File: src/rtl/tx_block_framer.sv
`default_nettype none
// tx_block_framer: tags 512-bit beats with 128b/130b block start and sync header behind a 2-entry FIFO.
// Optional feature: define TX_BLOCK_FRAMER_ERR_CNT_EN to add the saturating hdr_err_cnt output.
module tx_block_framer #(
  parameter int BEATS_PER_BLOCK = 4
) (
  input  logic         pclk,
  input  logic         reset,
  input  logic [511:0] in_data,
  input  logic [63:0]  in_valid,
  input  logic [63:0]  in_datak,
  input  logic         in_sync_header,
  output logic         in_ready,
  input  logic         phy_ready,
  output logic [511:0] tx_data,
  output logic [63:0]  tx_datak,
  output logic [63:0]  tx_valid,
  output logic         tx_data_valid,
  output logic         tx_start_block,
  output logic [1:0]   tx_sync_header,
  output logic         hdr_err
`ifdef TX_BLOCK_FRAMER_ERR_CNT_EN
  ,
  output logic [7:0]   hdr_err_cnt
`endif
);

  localparam logic [1:0] LAST_BEAT = 2'(BEATS_PER_BLOCK - 1);

  typedef struct packed {
    logic [511:0] data;
    logic [63:0]  datak;
    logic [63:0]  valid;
    logic         start;
    logic         os;
  } entry_t;

  entry_t     head;
  entry_t     tail;
  entry_t     incoming;
  logic [1:0] count;
  logic [1:0] beat_cnt;
  logic       blk_hdr;
  logic       err_q;
  logic       first;
  logic       accept;
  logic       pop;
  logic       nonempty;

  // Reset masks the outputs combinationally so they read 0 for the whole reset window.
  assign nonempty = (count != 2'd0) && !reset;
  assign in_ready = (count != 2'd2) && !reset;
  assign accept   = in_ready && (in_valid != '0);
  assign pop      = nonempty && phy_ready;
  assign first    = (beat_cnt == 2'd0);

  assign incoming = '{data:  in_data,
                      datak: in_datak,
                      valid: in_valid,
                      start: first,
                      os:    first ? in_sync_header : blk_hdr};

  always_ff @(posedge pclk) begin
    if (reset) begin
      count    <= 2'd0;
      beat_cnt <= 2'd0;
      blk_hdr  <= 1'b0;
      err_q    <= 1'b0;
      head     <= '0;
      tail     <= '0;
    end else begin
      err_q <= accept && !first && (in_sync_header != blk_hdr);
      if (accept) begin
        beat_cnt <= (beat_cnt == LAST_BEAT) ? 2'd0 : beat_cnt + 2'd1;
        if (first) begin
          blk_hdr <= in_sync_header;
        end
      end
      case ({accept, pop})
        2'b10: begin
          if (count == 2'd0) head <= incoming;
          else               tail <= incoming;
          count <= count + 2'd1;
        end
        2'b01: begin
          head  <= tail;
          count <= count - 2'd1;
        end
        // Push and pop together can only happen with exactly one entry held.
        2'b11: head <= incoming;
        default: ;
      endcase
    end
  end

  assign tx_data_valid  = nonempty;
  assign tx_data        = nonempty ? head.data  : '0;
  assign tx_datak       = nonempty ? head.datak : '0;
  assign tx_valid       = nonempty ? head.valid : '0;
  assign tx_start_block = nonempty && head.start;
  assign tx_sync_header = nonempty ? (head.os ? 2'b01 : 2'b10) : 2'b00;
  assign hdr_err        = err_q && !reset;

`ifdef TX_BLOCK_FRAMER_ERR_CNT_EN
  logic [7:0] err_cnt;

  always_ff @(posedge pclk) begin
    if (reset) begin
      err_cnt <= 8'd0;
    end else if (err_q && (err_cnt != 8'hFF)) begin
      err_cnt <= err_cnt + 8'd1;
    end
  end

  assign hdr_err_cnt = err_cnt;
`endif

endmodule
`default_nettype wire

File: config.mk
export PLATFORM = asap7
export DESIGN_NAME = tx_block_framer
export DESIGN_NICKNAME = d
export VERILOG_FILES = /design/src/rtl/tx_block_framer.sv
export SDC_FILE = /design/constraint.sdc
export NUM_CORES = 2
export LEC_CHECK = 0
export BUFFER_PORTS_ARGS = -buffer_cell BUFx2_ASAP7_75t_R
export CAP_MARGIN = 20
export CORE_AREA = 1 1 43.5 43.7
export CORNER = TC
export DETAILED_ROUTE_END_ITERATION = 8
export DIE_AREA = 0 0 44.5 44.7
export PLACE_DENSITY = 0.75
export SYNTH_ARGS = -nofsm -noshare
export SYNTH_HDL_FRONTEND = slang
export SYNTH_SLANG_ARGS = --single-unit
File: constraint.sdc
# times in ps, capacitances in fF
create_clock -name pclk -period 360 [get_ports pclk]
set_input_delay 18 -clock pclk [delete_from_list [all_inputs] [get_ports pclk]]
set_output_delay 18 -clock pclk [all_outputs]
set_load 1 [all_outputs]
==> metrics.log <==
[metrics] global router's overall resource usage: 16.5%
[metrics] die height: 44.7 um
[metrics] worst supply voltage drop on vdd: between 0.005 and 0.006 V
[metrics] latest clock arrival within the worst-skew pair: 111 ps
[metrics] clock slew at the register clock pins of the worst setup and hold paths: 19 ps
[metrics] via total after detailed routing: 92,500
[metrics] number of unique standard cell types used by synthesis: 30
[metrics] Placement Cell Area: 1010 um^2
[metrics] share of the synthesized area in compound gates (AO/OA/AOI/OAI): 22.4%
[metrics] io pins: 1,290
[metrics] # placed instances: 8,505
[metrics] endpoint arrival time on the critical path: 487 ps
[metrics] Inserted Diodes: 0
[metrics] first-pass iteration count of the detailed router: 8
[metrics] final RePlAce weighted congestion: 0.595
[metrics] worst setup slack after layout: -37.8 ps
[metrics] average routed wire per standard cell: roughly 2.9 um
[metrics] worst hold path class: input port to flip-flop
[metrics] sequential cell area in the final layout: 376 um^2
[metrics] CP most frequent cell: BUFx6f_ASAP7_75t_R
[metrics] outcome: complete, but fails checks
[metrics] leading post-synthesis cells by cell area: DFFHQNx1_ASAP7_75t_R (40%), NAND3x1_ASAP7_75t_R (11%), AO32x1_ASAP7_75t_R (8.0%)
[metrics] remaining routing DRC violations: 0
[metrics] post-synthesis cell type with the largest combined area: DFFHQNx1_ASAP7_75t_R
[metrics] worst clock skew on the final layout: 11.6 ps
[metrics] netlist area before placement: approximately 930 um^2
[metrics] type of element capturing the critical path: flip-flop
[metrics] layout cell share with drive strength beyond 1: 52.4%
[metrics] transition at the pin with the smallest max-transition slack: 263 ps
[metrics] pin count of the biggest net entering global routing: 139
[metrics] Slew HR: 17.7%
[metrics] final instance count without filler cells: 11,300
[metrics] critical path peak fanout: 62
[metrics] critical path, cell by cell: BUFx3 -> AOI21x1 -> BUFx6f -> BUFx3 -> BUFx4f -> AND2x6 -> BUFx6f -> BUFx6f -> AO21x1 -> BUFx2 -> AO32x1
[metrics] clock period minus worst slack: 398 ps
[metrics] FMAX: 2.51 GHz
[metrics] CTS buffer count: between 70 and 80
[metrics] worst setup slack before clock tree synthesis: -28.2 ps
[metrics] mean instance size in the synthesized netlist: 0.128 um^2
[metrics] cell at the root of the clock tree: BUFx8_ASAP7_75t_R
[metrics] global route total overflow: 0
[metrics] Initial Util: 51.7%
[metrics] wire length reported by the detailed router: 33.3 mm
[metrics] Iteration-0 DRC Markers: 3,266
[metrics] number of buffer and inverter stages on the critical path: 7
[metrics] Area growth, synth to finish: 34.0%
[metrics] vias in the first global route: 75,900
[metrics] Worst Path Required: 449 ps
[metrics] post-synthesis net count: 7,915
[metrics] DIE WIDTH: 44.5 um
[metrics] largest family of logic cells by synthesized area: simple AND/OR/NAND/NOR gates
[metrics] category of cells accounting for the largest share of critical-path delay: buffers and inverters
[metrics] setup repair after global routing missed its margin: true
[metrics] core area: 1800 um^2
[metrics] proportion of netlist area held by the largest area contributor: 40.5%
[metrics] # setup viols final: ~1,200
[metrics] Hold Fails Final Rpt: 0
[metrics] most numerous cell in the Yosys netlist: DFFHQNx1_ASAP7_75t_R
[metrics] number of clock sinks seen by CTS: 1,290
[metrics] maximum single-stage delay on the critical path: 54 ps
[metrics] multi-input gate area in the final layout: 432 um^2
[metrics] Leak: 1170 nW
[metrics] number of synthesized register bits: 1,290
[metrics] Routed Antenna Nets: 0
[metrics] wire length of the first global-routing pass: roughly 42 mm
[metrics] failing checks: negative setup slack
[metrics] proportion of register bits with asynchronous set or reset after synthesis: 0%
[metrics] basic-gate share of the synthesized area counting and, or, nand and nor cells: 23.6%
[metrics] detail-routed via count per cell: 8.19
[metrics] ratio of final minimum period to clock period: 111%
[metrics] leading register cell type out of synthesis: DFFHQNx1_ASAP7_75t_R
[metrics] Worst Path Class, Setup: flip-flop to flip-flop
[metrics] warnings from Yosys: 1
[metrics] cell count after synthesis: slightly above 7,000
[metrics] critical-path cell with the highest stage delay: DFFHQNx1_ASAP7_75t_R
[metrics] share of synthesized area occupied by flip-flops and latches: just over 40%
[metrics] Die ar.: 1990 um^2
[metrics] sort of element at the start of the critical path: flip-flop
[metrics] number of buffer cells added on primary ports: 1,289
[metrics] Synth top cells by count: DFFHQNx1_ASAP7_75t_R (1,290), INVx1_ASAP7_75t_R (1,286), AND2x2_ASAP7_75t_R (646), BUFx2_ASAP7_75t_R (645)
[metrics] htree depth: 3
[metrics] power density over the cells: about 9600 nW/um^2
[metrics] final total power: 11.9 mW
[metrics] max-cap violation count: 0
[metrics] Non-Filler Cell Area, Final: 1250 um^2
[metrics] number of filler cells placed in the layout: 6,263
[metrics] TritonCTS clock tree: built
[metrics] Placement Rows: 157
[metrics] Max Buffers Root-to-Sink: 3
[metrics] final worst hold slack: 4.79 ps
[metrics] Post-layout nets: roughly 11,000
[metrics] fraction of synthesized cell area in xor and xnor cells: 0.0518%
[metrics] post-synthesis share of cell area spent on full adders, half adders and majority gates: 0%
[metrics] fin. max-slew vios: 0
[metrics] detailed placer's ending HPWL: 18.5 mm
==> where the power goes <==
| group | internal [mW] | switching [mW] | total, mW |
|---|---|---|---|
| Clock | 1.65 | 1.58 | 3.23 |
| Combinational | 1.61 | 1.71 | 3.32 |
| Sequential | 5.11 | 0.269 | 5.38 |
==> worst paths after layout <==
path | startpoint | to | slack, ps | cells after the start
setup / recovery | count[0] | head[477] | -38 | 11
hold / removal | in_data[304] | head[434] | 5 | 6
setup reg to reg | count[0] | head[477] | -38 | 11
hold reg to reg | head[317] | head[317] | 63 | 2
==> per-stage QoR <==
stage,TNS [ps],utilization (%)
finish,-13518,69.3
global route,-34806,69.3
CTS,-13248,65.3
detailed placement,-16884,56.1
global placement,-14616,56.1
floorplan,0,-
==> sequential cells by signal (all words and copies together), names as in the netlist <==
| signal | count |
|---|---|
| blk_hdr | 1 |
| err_q | 1 |
| count | 2 |
| tail | 642 |
| head | 642 |
| beat_cnt | 2 |
==> timing repair <==
item / 4_1_cts / 5_1_grt
setup buffers: 3 / 16
setup endpoints to repair: 630 / 1149
gates cloned: 22 / 5
resized for setup: 133 / 79
pin swaps: 11 / 17
hold buffers: 1732 / 884
endpoints found under the hold margin: 1288 / 1022
==> kinds of logic (layout without fill, tap and decap cells) <==
kind of cell              count (synthesis)  in the layout
xor gates and xnor gates                  3              3
and+or+nand+nor                        1967           1967
buffers and inverters                  2070           5698
AOI/OAI and AO/OA                      1941           1941
DFF                                    1290           1290
==> per-layer routing <==
metal	track usage (%)	vias to the layer above	wire, um
M1	-	32100	-
M2	35.7	46500	8720
M3	32.7	11800	16100
M4	7.12	1967	6320
M5	5.44	63	2110
M6	0.0398	10	62
M7	0.0444	-	18
==> worst min-delay path: stages <==
cell,delay (ps)
BUFx2_ASAP7_75t_R,16
BUFx2_ASAP7_75t_R,19
BUFx2_ASAP7_75t_R,18
BUFx2_ASAP7_75t_R,18
AO21x1_ASAP7_75t_R,17
AO32x1_ASAP7_75t_R,23
==> layout by cell type (no fill, tap or decap), types with 3 or more instances in the layout <==
master / n
AO32x1_ASAP7_75t_R: 641
DFFHQNx1_ASAP7_75t_R: 1290
BUFx8_ASAP7_75t_R: 12
AOI211x1_ASAP7_75t_R: 3
BUFx16f_ASAP7_75t_R: 74
OAI21x1_ASAP7_75t_R: 5
BUFx6f_ASAP7_75t_R: 165
INVx1_ASAP7_75t_R: 1285
BUFx2_ASAP7_75t_R: 3910
OA21x2_ASAP7_75t_R: 4
INVx3_ASAP7_75t_R: 7
BUFx4f_ASAP7_75t_R: 11
NAND2x1_ASAP7_75t_R: 5
OR4x1_ASAP7_75t_R: 16
AND2x2_ASAP7_75t_R: 579
BUFx3_ASAP7_75t_R: 155
NAND3x1_ASAP7_75t_R: 639
BUFx12f_ASAP7_75t_R: 20
BUFx24_ASAP7_75t_R: 11
AND3x1_ASAP7_75t_R: 3
NOR2x1_ASAP7_75t_R: 8
AO21x1_ASAP7_75t_R: 642
OR3x1_ASAP7_75t_R: 643
AND2x4_ASAP7_75t_R: 66
BUFx10_ASAP7_75t_R: 38
OA211x2_ASAP7_75t_R: 641
==> final cells by class <==
type | instances | share of cell area [%]
Clock buffer | 110 | 2.25
Clock inverter | 15 | 0.215
Inverter | 1286 | 4.52
Multi-Input combinational cell | 3911 | 34.6
Sequential cell | 1290 | 30.2
Tap cell | 393 | 0.920
Timing Repair Buffer | 4287 | 27.3
Power figures use the tool's default switching activity.
